## config.mk

```make
export PLATFORM = asap7
export DESIGN_NAME = squeeze_output_unit
export DESIGN_NICKNAME = d
export VERILOG_FILES = /design/src/rtl/squeeze_output_unit.sv
export SDC_FILE = /design/constraint.sdc
export NUM_CORES = 1
export LEC_CHECK = 0
export CAP_MARGIN = 0
export CORE_MARGIN = 1.2
export CORE_UTILIZATION = 30
export CORNER = WC
export DETAILED_ROUTE_END_ITERATION = 6
export DONT_BUFFER_PORTS = 1
export HOLD_SLACK_MARGIN = 15.0
export MAX_ROUTING_LAYER = M5
export PLACE_DENSITY = 0.49
export SLEW_MARGIN = 20
export SYNTH_ARGS = -nofsm -noshare
export SYNTH_HDL_FRONTEND = slang
export SYNTH_SLANG_ARGS = --single-unit
```

## constraint.sdc

```tcl
# times in ps, capacitances in fF
create_clock -name clk -period 876 [get_ports clk]
set_clock_uncertainty 5 [all_clocks]
set_input_delay 43.8 -clock clk [delete_from_list [all_inputs] [get_ports clk]]
set_output_delay 43.8 -clock clk [all_outputs]
set_load 1 [all_outputs]
```

## src/rtl/squeeze_output_unit.sv

```systemverilog
// squeeze_output_unit
// Squeeze side of the SHAKE core. Reads rate lanes out of the Keccak state and
// streams exactly output_length bytes as 64-bit words over a valid/ready
// interface. Bytes are MSB-first, and the unused bytes of the final word are
// zeroed. When a rate block runs out and more output is still owed, the unit
// asks the core for another permutation.
//
// Optional feature: define SQUEEZE_XOF_UNBOUNDED_EN to add a 'stop' input.
// In that build, output_length==0 selects unbounded XOF streaming, and a stop
// pulse makes the next loaded word the final one.
//
// Stream handshake: a word transfers on a rising clock edge where
// data_out_valid && data_out_ready. While valid is high and ready is low,
// data_out, last_word and last_valid_bytes hold their values.

package keccak_pkg;
    localparam int W            = 64;
    localparam int W_BYTE_SIZE  = 8;
    localparam int W_BYTE_WIDTH = 3;
endpackage

module squeeze_output_unit
    import keccak_pkg::*;
#(
    parameter int LEN_WIDTH      = 32,
    parameter int RATE_IDX_WIDTH = 5
) (
    input  logic                      clk,
    input  logic                      rst,
    input  logic                      start,
    input  logic [LEN_WIDTH-1:0]      output_length,
    input  logic [RATE_IDX_WIDTH-1:0] rate_words,
    input  logic                      state_ready,
    output logic [RATE_IDX_WIDTH-1:0] word_index,
    input  logic [W-1:0]              state_word,
    output logic [W-1:0]              data_out,
    output logic                      data_out_valid,
    input  logic                      data_out_ready,
    output logic                      last_word,
    output logic [W_BYTE_WIDTH-1:0]   last_valid_bytes,
    output logic                      permute_request,
    input  logic                      permute_done,
`ifdef SQUEEZE_XOF_UNBOUNDED_EN
    input  logic                      stop,
`endif
    output logic                      busy,
    output logic                      done
);

    typedef enum logic [1:0] {
        IDLE       = 2'd0,
        WAIT_STATE = 2'd1,
        EMIT       = 2'd2,
        PERMUTE    = 2'd3
    } state_t;

    localparam logic [LEN_WIDTH-1:0] WORD_BYTES = LEN_WIDTH'(W_BYTE_SIZE);

    state_t                    state;
    logic [LEN_WIDTH-1:0]      bytes_left;
    logic [RATE_IDX_WIDTH-1:0] rate_q;

    logic                      handshake;
    logic [LEN_WIDTH-1:0]      bytes_after;
    logic [LEN_WIDTH-1:0]      load_remaining;
    logic                      load_last_len;
    logic                      load_last;
    logic [W_BYTE_WIDTH-1:0]   load_lvb;
    logic [W-1:0]              keep_mask;
    logic [W-1:0]              load_word;

`ifdef SQUEEZE_XOF_UNBOUNDED_EN
    logic                      unbounded;
    logic                      stop_pending;
`endif

    // Byte accounting for the word about to be loaded into data_out.
    // In WAIT_STATE the next word is the first one of the block, so bytes_left
    // already counts it. In EMIT the load happens as the current word is
    // accepted, so the count for the new word is bytes_left minus one word.
    always_comb begin
        handshake      = data_out_valid && data_out_ready;
        bytes_after    = (bytes_left > WORD_BYTES) ? (bytes_left - WORD_BYTES) : '0;
        load_remaining = (state == EMIT) ? bytes_after : bytes_left;
        load_last_len  = (load_remaining <= WORD_BYTES);
`ifdef SQUEEZE_XOF_UNBOUNDED_EN
        if (unbounded) begin
            load_last = stop_pending || stop;
            load_lvb  = '0;
        end else begin
            load_last = load_last_len;
            load_lvb  = load_last_len ? load_remaining[W_BYTE_WIDTH-1:0] : '0;
        end
`else
        load_last = load_last_len;
        // A full final word leaves the low bits at 0, which encodes "all bytes valid".
        load_lvb  = load_last_len ? load_remaining[W_BYTE_WIDTH-1:0] : '0;
`endif
    end

    // Zero the trailing bytes of a partial final word. Byte 0 is the MSB byte,
    // so the kept bytes form a mask of ones anchored at the top of the word.
    always_comb begin
        keep_mask = '1;
        if (load_lvb != '0) begin
            keep_mask = ~({W{1'b1}} >> {load_lvb, 3'b000});
        end
        load_word = state_word & keep_mask;
    end

    // Main controller. All outputs are registered here.
    always_ff @(posedge clk) begin
        if (rst) begin
            state            <= IDLE;
            bytes_left       <= '0;
            rate_q           <= '0;
            word_index       <= '0;
            data_out         <= '0;
            data_out_valid   <= 1'b0;
            last_word        <= 1'b0;
            last_valid_bytes <= '0;
            permute_request  <= 1'b0;
            busy             <= 1'b0;
            done             <= 1'b0;
`ifdef SQUEEZE_XOF_UNBOUNDED_EN
            unbounded        <= 1'b0;
            stop_pending     <= 1'b0;
`endif
        end else begin
            done            <= 1'b0;
            permute_request <= 1'b0;

            case (state)
                IDLE: begin
                    if (start) begin
                        if (output_length == '0) begin
`ifdef SQUEEZE_XOF_UNBOUNDED_EN
                            // Zero length selects unbounded streaming.
                            unbounded    <= 1'b1;
                            stop_pending <= 1'b0;
                            bytes_left   <= '0;
                            rate_q       <= rate_words;
                            word_index   <= '0;
                            busy         <= 1'b1;
                            state        <= WAIT_STATE;
`else
                            // Nothing to emit; finish right away.
                            done <= 1'b1;
`endif
                        end else begin
`ifdef SQUEEZE_XOF_UNBOUNDED_EN
                            unbounded    <= 1'b0;
                            stop_pending <= 1'b0;
`endif
                            bytes_left <= output_length;
                            rate_q     <= rate_words;
                            word_index <= '0;
                            busy       <= 1'b1;
                            state      <= WAIT_STATE;
                        end
                    end
                end

                WAIT_STATE: begin
                    if (state_ready) begin
                        data_out         <= load_word;
                        last_word        <= load_last;
                        last_valid_bytes <= load_lvb;
                        data_out_valid   <= 1'b1;
                        word_index       <= word_index + 1'b1;
                        state            <= EMIT;
                    end
                end

                EMIT: begin
                    if (handshake) begin
                        bytes_left <= bytes_after;
                        if (last_word) begin
                            // The final word is checked before block exhaustion,
                            // so an exact multiple of the rate never requests a
                            // trailing permutation.
                            data_out         <= '0;
                            data_out_valid   <= 1'b0;
                            last_word        <= 1'b0;
                            last_valid_bytes <= '0;
                            word_index       <= '0;
                            busy             <= 1'b0;
                            done             <= 1'b1;
                            state            <= IDLE;
                        end else if (word_index == rate_q) begin
                            data_out_valid   <= 1'b0;
                            last_word        <= 1'b0;
                            last_valid_bytes <= '0;
                            permute_request  <= 1'b1;
                            state            <= PERMUTE;
                        end else begin
                            // Back-to-back load keeps one word per cycle inside a block.
                            data_out         <= load_word;
                            last_word        <= load_last;
                            last_valid_bytes <= load_lvb;
                            word_index       <= word_index + 1'b1;
                        end
                    end
                end

                PERMUTE: begin
                    if (permute_done) begin
                        word_index <= '0;
                        state      <= WAIT_STATE;
                    end
                end

                default: begin
                    state <= IDLE;
                end
            endcase

`ifdef SQUEEZE_XOF_UNBOUNDED_EN
            // Remember a stop that arrives while no word is being loaded.
            if (unbounded && stop && (state != IDLE)) begin
                stop_pending <= 1'b1;
            end
`endif
        end
    end

endmodule
```

==> flow_summary.json, run 1 <==
{
  "status": "finished with violations",
  "violations": "negative hold slack",
  "fin_nets": 1034,
  "wl_m3_um": 1125,
  "timing.final.hold_violations": 18,
  "worstPathMaxFanout": 13,
  "ctsResizeCount": 0,
  "yosys_warnings": 1,
  "initial_utilization": 0.3072,
  "die_h_um": 19.45,
  "gp_congestion": 0.6194,
  "grt_usage": 0.09101,
  "fillers": 1286,
  "peakVddDrop_mv": 1.520,
  "final.setup.tns_ps": 0,
  "area.growth.synth_to_final_pct": 29.48,
  "routed_wl_um": 2486,
  "hp-class": "in -> reg",
  "dp_hpwl_um": 1606,
  "via_count": 7395,
  "multi_input_area_sq_um": 41.35,
  "rsz0062_at_grt": "no",
  "synth_cells": 673,
  "cts_buffers": 17,
  "powerDensity_nw_per_um2": 5391,
  "synth_area_sq_um": 87.19,
  "cts_max_level": 4,
  "netlist-cell-type-count": 35,
  "layout_min_cycle_time_ps": 810.6,
  "clk_latency_ps": 123,
  "regArea_sq_um": 33.83,
  "num_rows": 62,
  "ys.flop_type": "DFFHQNx1",
  "m4_length_um": 261,
  "slew_viol_final": 0,
  "ant_nets": 0,
  "ys_seq_area_frac": 0.3880,
  "fin_hold_ws_ps": -17.23,
  "m2_length_um": 969,
  "clk_path_buf_depth": 2,
  "final_cells": 1064,
  "dpl.cell_count": 704,
  "power.leakage_nw": 1401,
  "ios": 184,
  "clk_pin_slew_ps": 22,
  "cts_tree": "built",
  "die_w_um": 19.45,
  "setup_viol": 0,
  "drt_iter0_drc": 167,
  "grt-ovfl-total": 0,
  "wl_per_cell_um": 2.336,
  "core_area_sq_um": 283.8,
  "synth_nets": 780,
  "worstPathArrival_ps": 919,
  "first_pass_iters": 4,
  "start_kind": "flip-flop",
  "clock-sinks": 116,
  "syn_avg_cell_area_sq_um": 0.1296,
  "post_route_cells_drive_above_1_share": 0.5064,
  "end_kind": "flip-flop",
  "die-area_sq_um": 378.2,
  "grt_pass1_vias": 6064,
  "port_buffers": 0,
  "slew_headroom": 0.3232,
  "postSynth.asyncResetShare": 0,
  "grt_max_degree": 57,
  "worstMarginPinSlew_ps": 216.6,
  "crit_type": "reg -> reg",
  "report.power.total_w": 0.0006086,
  "routed_via_density": 6.950,
  "ys_ff_latch": 116,
  "fmax_mhz": 1234,
  "grt_pass1_wl_um": 3369,
  "clock-root-buffer": "BUFx4",
  "required_ps": 984,
  "max_cap_viol_count": 0,
  "diodes": 0,
  "min_period_over_period": 0.9254,
  "drc": 0
}
-- through the flow --
step / instance area, sq um / utilization / setup slack (ps)
CTS: 99.51 / 0.3506 / 101.2
detailed placement: 83.73 / 0.2950 / 133.6
finish: 112.9 / 0.3977 / 65.36
global placement: 83.73 / 0.2950 / 139.5
global route: 112.9 / 0.3977 / 43.99
floorplan: 87.19 / - / 206.9
-- synth_stat cells (all sizes together) (12+ instances only) --
master  count  area, sq um
AO22       27        3.543
AO221      20        2.916
OR4        12        1.225
AND3       23        2.012
AND2       21        1.837
DFFHQN    116        33.83
NOR2       19        1.662
AO21       22        1.925
OA211      31        3.616
INV       106        4.636
AO32       34        3.966
BUF        97        7.377
OA21       12        1.225
AND4       14        1.443
XNOR2      32        5.147
NAND2      21        1.837
-- kinds of logic (layout without fill, tap and decap cells) --
logic type | count (synthesis) | in the layout | share of synthesized area
buffers and inverters | 203 | 470 | 0.1378
AO/OA/AOI/OAI | 179 | 179 | 0.2597
AND/OR/NAND/NOR | 142 | 142 | 0.1537
flip-flops | 116 | 116 | 0.3880
XOR/XNOR | 33 | 33 | 0.06087
-- worst paths after layout --
| check | start | to | slack, ps | depth (start not counted) |
|---|---|---|---|---|
| max | bytes_left[3]$_SDFFE_PP0P_ | data_out[42]$_SDFFE_PP0P_ | 65 | 10 |
| min | output_length[11] | bytes_left[11]$_SDFFE_PP0P_ | -17 | 2 |
| max reg2reg | bytes_left[3]$_SDFFE_PP0P_ | data_out[42]$_SDFFE_PP0P_ | 65 | 10 |
| min reg2reg | last_valid_bytes[0]$_SDFFE_PP0P_ | last_valid_bytes[0]$_SDFFE_PP0P_ | 74 | 1 |
-- worst max-delay path, stage by stage, from the launching register on --
cell and delay, ps:
DFFHQNx1 111, AND5x1 126, AND4x1 102, AND3x1 55
XNOR2x2 58, OR4x1 61, AO211x2 58, OR5x1 104
AO32x1 61, BUFx2 31, BUFx2 28
-- sequential cells by signal, summed over array words and instances (netlist names) --
register,flops
word_index,5
data_out_valid,1
done,1
data_out,64
busy,1
state,2
rate_q,5
bytes_left,32
last_word,1
last_valid_bytes,3
permute_request,1
-- cell usage in the layout, fill, tap and decap left out, types with 20 or more instances in the layout --
cell type,synthesis,routed
BUFx10,0,21
AND2x2,21,21
AO32x1,34,34
AND3x1,23,23
XNOR2x2,31,31
BUFx2,84,334
INVx1,106,105
AO221x1,20,20
DFFHQNx1,116,116
NAND2x1,21,21
OA211x2,31,31
AO21x1,22,22
AO22x1,27,27
-- where the power goes --
part	leakage [nW]	internal, W	switching, W	total (W)
clock network	97.2	0.0000830	0.0000523	0.000135
registers	307	0.000178	0.0000288	0.000207
logic	996	0.000141	0.000125	0.000267
total	1400	0.000402	0.000206	0.000609
-- routing by layer --
metal	global-route usage	part of all wire	vias up
M7	-	0	-
M6	-	0	0
M5	0.03098	0.052	0
M4	0.02779	0.10	101
M3	0.1252	0.45	557
M2	0.1604	0.39	3903
M1	-	-	2834
-- timing repair --
item | 4_1_cts | 5_1_grt
endpoints found under the hold margin | 116 | 103
hold buffers | 148 | 178
setup buffers | 0 | 0
-- area by class of cell --
type | instances | area share
Timing Repair Buffer | 332 | 0.2167
Tap cell | 124 | 0.03203
Multi-Input combinational cell | 354 | 0.3663
Clock inverter | 6 | 0.004262
Clock buffer | 26 | 0.03991
Inverter | 106 | 0.04120
Sequential cell | 116 | 0.2996
Power figures use the tool's default switching activity.
==> run 2: changes to the inputs <==
CTS_BUF_LIST = BUFx2_ASAP7_75t_R   (was not set)
==> flow_summary.json, run 2 (same netlist as run 1, synthesis figures left out) <==
{
  "power_frac_comb": 0.495,
  "final_cell_mix": "BUFx2, DFFHQNx1, INVx1",
  "m4_length_um": 268,
  "post_route_cells_drive_above_1_share": 0.5069,
  "slew_headroom": 0.3341,
  "ant_nets": 0,
  "ios": 184,
  "highest_layer": "M5",
  "fin_nets": 1035,
  "p_int_w": 0.0003416,
  "area.growth.synth_to_final_pct": 26.49,
  "hp-class": "in -> reg",
  "worstPathArrival_ps": 960,
  "grt-ovfl-total": 0,
  "worstPathMaxFanout": 13,
  "wl_per_cell_um": 2.329,
  "worstMarginPinSlew_ps": 213.1,
  "cts_buffers": 17,
  "final_cells": 1065,
  "drc": 0,
  "clk_pin_slew_ps": 50,
  "first_pass_iters": 4,
  "clk_latency_ps": 123,
  "timing.rr.start": "bytes_left[3]$_SDFFE_PP0P_",
  "die_h_um": 19.45,
  "slew_viol_final": 0,
  "port_buffers": 0,
  "p_sw_frac": 0.3704,
  "max_cap_viol_count": 0,
  "rsz0062_at_grt": "no",
  "clock-root-buffer": "BUFx2",
  "die_w_um": 19.45,
  "drt_iter0_drc": 148,
  "peakVddDrop_mv": 1.199,
  "violations": "negative hold slack",
  "start_kind": "flip-flop",
  "diodes": 0,
  "wl_m3_um": 1115,
  "num_rows": 62,
  "clk_path_buf_depth": 2,
  "final_common_cell": "BUFx2",
  "routed_wl_um": 2480,
  "reg_top3": "data_out x64, bytes_left x32",
  "dpl.cell_count": 704,
  "ctsResizeCount": 0,
  "cts_max_level": 4,
  "regMostFlops": "data_out",
  "layout_min_cycle_time_ps": 843.8,
  "worstSetupStartpoint": "bytes_left[3]$_SDFFE_PP0P_",
  "timing.final.hold_violations": 42,
  "largest_register_ffs": 64,
  "required_ps": 993,
  "via_count": 7464,
  "switchingPower_w": 0.0002017,
  "fin_hold_ws_ps": -26.63,
  "fmax_mhz": 1185,
  "routed_via_density": 7.008,
  "clock-sinks": 116,
  "die-area_sq_um": 378.2,
  "grt_max_degree": 57,
  "core_area_sq_um": 283.8,
  "sequentialPowerShare": 0.376,
  "gp_congestion": 0.6194,
  "powerDensity_nw_per_um2": 4939,
  "end_kind": "flip-flop",
  "power.leakage_nw": 1380,
  "m2_length_um": 969,
  "status": "finished with violations",
  "clkPwrFrac": 0.128,
  "grt_pass1_vias": 6077,
  "grt_usage": 0.09063,
  "dp_hpwl_um": 1606,
  "crit_type": "reg -> reg",
  "cts_setup_buffers": 0,
  "cts_tree": "built",
  "setup_viol": 0,
  "initial_utilization": 0.3072,
  "hp-start": "state_word[34]",
  "final.setup.tns_ps": 0,
  "grt_pass1_wl_um": 3361,
  "min_period_over_period": 0.9633
}
[run 2: cell types whose count changed in the layout (fill, tap and decap cells not counted)]
cell	delta
BUFx4	-1
BUFx10	-19
INVx2	+5
BUFx2	+18
BUFx4f	-2
[run 2: critical path: stages (launching register included)]
cell and delay [ps]:
DFFHQNx1 120, AND5x1 126, AND4x1 102, AND3x1 54, XNOR2x2 58, OR4x1 61, AO211x2 57, OR5x1 104
AO32x1 63, BUFx2 32, BUFx2 28, BUFx2 28
[run 2: layout make-up]
| cell class | count | area, sq um |
|---|---|---|
| fillers | 1302 | 173.6 |
| multi-input cells | 354 | 41.35 |
| flip-flops and latches | 116 | 33.83 |
| repair buffers | 333 | 24.54 |
| inverters | 106 | 4.651 |
| well taps | 124 | 3.616 |
| clock buffers | 21 | 1.531 |
| clock inverters | 11 | 0.7727 |
[run 2: metrics by stage]
step                      setup slack (ps)  cell area (sq um)    util  total power, W
after global placement               139.5              83.73  0.2950       0.0004290
after floorplan                      206.9              87.19       -       0.0004257
after detailed placement             133.6              83.73  0.2950       0.0004302
final                                32.15              110.3  0.3885       0.0005447
after CTS                            102.0              96.90  0.3414       0.0005187
after global routing                 8.061              110.3  0.3885       0.0005675
[run 2: what timing repair did]
action                                 4_1_cts  5_1_grt
endpoints found under the hold margin      116      116
setup endpoints to repair                    0        0
hold buffers                               149      178
[run 2: routing by layer]
metal / global-route usage / vias to the layer above
M7: - / -
M5: 0.02748 / 0
M2: 0.1614 / 3924
M6: - / 0
M4: 0.02942 / 111
M3: 0.1245 / 594
M1: - / 2835
[run 2: worst paths after layout]
check	end	slack, ps	depth (start not counted)
worst max-delay path	data_out[42]$_SDFFE_PP0P_	32	11
worst min-delay path	data_out[34]$_SDFFE_PP0P_	-27	3
worst max register to register	data_out[42]$_SDFFE_PP0P_	32	11
worst min register to register	last_valid_bytes[0]$_SDFFE_PP0P_	74	1
[run 2: power by group through the flow]
stage	clock, W	sequential [W]	combinational (W)
CTS	0.0000722	0.000205	0.000242
global route	0.0000766	0.000208	0.000283
finish	0.0000699	0.000205	0.000270
global placement	0	0.000210	0.000219
floorplan	0	0.000203	0.000223
detailed placement	0	0.000211	0.000220
==> run 3: changes to the inputs <==
GPL_TIMING_DRIVEN = 0   (was not set)
PLACE_DENSITY = not set   (was 0.49)
==> flow_summary.json, run 3 (same netlist as run 1, synthesis figures left out) <==
{
  "cts_max_level": 4,
  "grt_usage": 0.09389,
  "ant_nets": 0,
  "gp_congestion": 0.6410,
  "reg2reg_depth": 12,
  "r2r_end": "data_out[42]$_SDFFE_PP0P_",
  "clk_pin_slew_ps": 60,
  "p_sw_frac": 0.3702,
  "regArea_sq_um": 33.83,
  "powerDensity_nw_per_um2": 4918,
  "fmax_mhz": 1252,
  "drt_iter0_drc": 180,
  "crit_path_max_incr_delay_ps": 124,
  "required_ps": 996,
  "die_h_um": 19.45,
  "layout_min_cycle_time_ps": 799.0,
  "timing.final.hold_violations": 0,
  "diodes": 0,
  "clock-sinks": 116,
  "die_w_um": 19.45,
  "routed_wl_um": 2606,
  "ios": 184,
  "worstMarginPinSlew_ps": 165.9,
  "drc": 0,
  "setup_viol": 0,
  "min_to": "data_out[58]$_SDFFE_PP0P_",
  "clk_latency_ps": 131,
  "end_kind": "flip-flop",
  "worstPathMaxFanout": 10,
  "final_common_cell": "BUFx2",
  "cts_buffers": 17,
  "dp_hpwl_um": 1682,
  "power_frac_comb": 0.528,
  "routed_via_density": 6.720,
  "fin_nets": 1168,
  "core_area_sq_um": 283.8,
  "grt-ovfl-total": 0,
  "final.setup.tns_ps": 0,
  "reg_top3": "data_out x64, bytes_left x32",
  "clock-root-buffer": "BUFx2",
  "crit_type": "reg -> reg",
  "status": "finished, final reports clean",
  "power.leakage_nw": 1596,
  "sequentialPowerShare": 0.341,
  "initial_utilization": 0.3072,
  "grt_max_degree": 17,
  "cts_tree": "built",
  "regMostFlops": "data_out",
  "grt_pass1_vias": 6423,
  "switchingPower_w": 0.0002190,
  "clkPwrFrac": 0.131,
  "max_cap_viol_count": 0,
  "crit_chain": "AND5x1 -> BUFx3 -> AND5x1 -> XNOR2x2 -> OR4x1 -> AO21x1 -> AO211x2 -> OR5x1 -> AO32x1 -> BUFx2 -> BUFx3 -> BUFx2",
  "rsz0062_at_grt": "no",
  "ctsResizeCount": 0,
  "num_rows": 62,
  "peakVddDrop_mv": 1.425,
  "wl_per_cell_um": 2.175,
  "via_count": 8050,
  "min_period_over_period": 0.9121,
  "post_route_cells_drive_above_1_share": 0.5670,
  "first_pass_iters": 4,
  "hp-start": "state_word[58]",
  "min_path_cells": 5,
  "rrSetupSlack_ps": 77,
  "start_kind": "flip-flop",
  "p_int_w": 0.0003710,
  "worst-path-buf-inv": 4,
  "cpLargestDelayFamily": "simple AND/OR/NAND/NOR gates",
  "placed_cell_area_sq_um": 90.80,
  "hp-class": "in -> reg",
  "final_area_sq_um": 120.3,
  "multi_input_area_sq_um": 41.35,
  "die-area_sq_um": 378.2,
  "clk_path_buf_depth": 2,
  "worstPathArrival_ps": 919,
  "largest_register_ffs": 64,
  "fillers": 1327,
  "final_cell_mix": "BUFx2, DFFHQNx1, INVx1",
  "port_buffers": 0,
  "area.growth.synth_to_final_pct": 37.94,
  "timing.rr.start": "bytes_left[3]$_SDFFE_PP0P_",
  "slew_viol_final": 0,
  "grt_pass1_wl_um": 3448,
  "cp_slowest_cell": "DFFHQNx1",
  "slew_headroom": 0.4816
}
-- run 3: changes by cell type in the layout (fill, tap and decap cells not counted), sizes merged --
| cell | delta |
|---|---|
| BUF | +129 |
| INV | +4 |
-- run 3: cell type report --
cell class / instances / area share
Tap cell: 124 / 0.03006
Sequential cell: 116 / 0.2812
Multi-Input combinational cell: 354 / 0.3438
Buffer: 97 / 0.06134
Clock inverter: 15 / 0.01103
Timing Repair Buffer: 369 / 0.2237
Clock buffer: 17 / 0.01030
Inverter: 106 / 0.03855
-- run 3: how the worst max path moves through the flow --
stage | endpoint | slack, ps | cells past startpoint | startpoint
2_1_floorplan | data_out[40]$_SDFFE_PP0P_ | 207 | 10 | bytes_left[3]$_SDFFE_PP0P_
3_3_place_gp | data_out[45]$_SDFFE_PP0P_ | 146 | 10 | bytes_left[3]$_SDFFE_PP0P_
3_5_place_dp | data_out[46]$_SDFFE_PP0P_ | 146 | 10 | bytes_left[3]$_SDFFE_PP0P_
4_1_cts | data_out[40]$_SDFFE_PP0P_ | 79 | 12 | bytes_left[3]$_SDFFE_PP0P_
5_1_grt | data_out[45]$_SDFFE_PP0P_ | 54 | 12 | bytes_left[3]$_SDFFE_PP0P_
6_report | data_out[42]$_SDFFE_PP0P_ | 77 | 12 | bytes_left[3]$_SDFFE_PP0P_
-- run 3: worst min-delay path, stage by stage --
cell and delay, ps:
BUFx2 24, AO21x1 29, BUFx2 26, AND2x2 27, BUFx2 27
-- run 3: power by group through the flow --
stage	Sequential, W	Combinational, W	Clock [W]
final	0.000202	0.000312	0.0000774
after global routing	0.000204	0.000326	0.0000830
after CTS	0.000201	0.000277	0.0000789
after detailed placement	0.000207	0.000251	0
after global placement	0.000207	0.000251	0
after floorplan	0.000203	0.000223	0
-- run 3: through the flow --
stage / util / std cells / setup slack (ps) / total power (W) / hold slack (ps)
finish: 0.4237 / 1198 / 76.99 / 0.0005915 / 14.00
global route: 0.4237 / 1198 / 53.77 / 0.0006129 / 1.907
CTS: 0.3724 / 998 / 78.59 / 0.0005574 / -67.07
detailed placement: 0.3199 / 797 / 145.8 / 0.0004581 / 50.70
global placement: 0.3199 / 797 / 145.7 / 0.0004578 / 50.32
floorplan: - / 673 / 206.9 / 0.0004257 / 50.25
-- run 3: per-layer routing --
layer,GRT usage,routed length (um)
M7,-,0
M3,0.1288,1208
M6,-,0
M2,0.1606,963
M5,0.02673,97
M4,0.03991,336
-- run 3: timing repair --
action,in CTS,in global routing
hold buffers,169,200
endpoints found under the hold margin,116,115
setup buffers,0,0
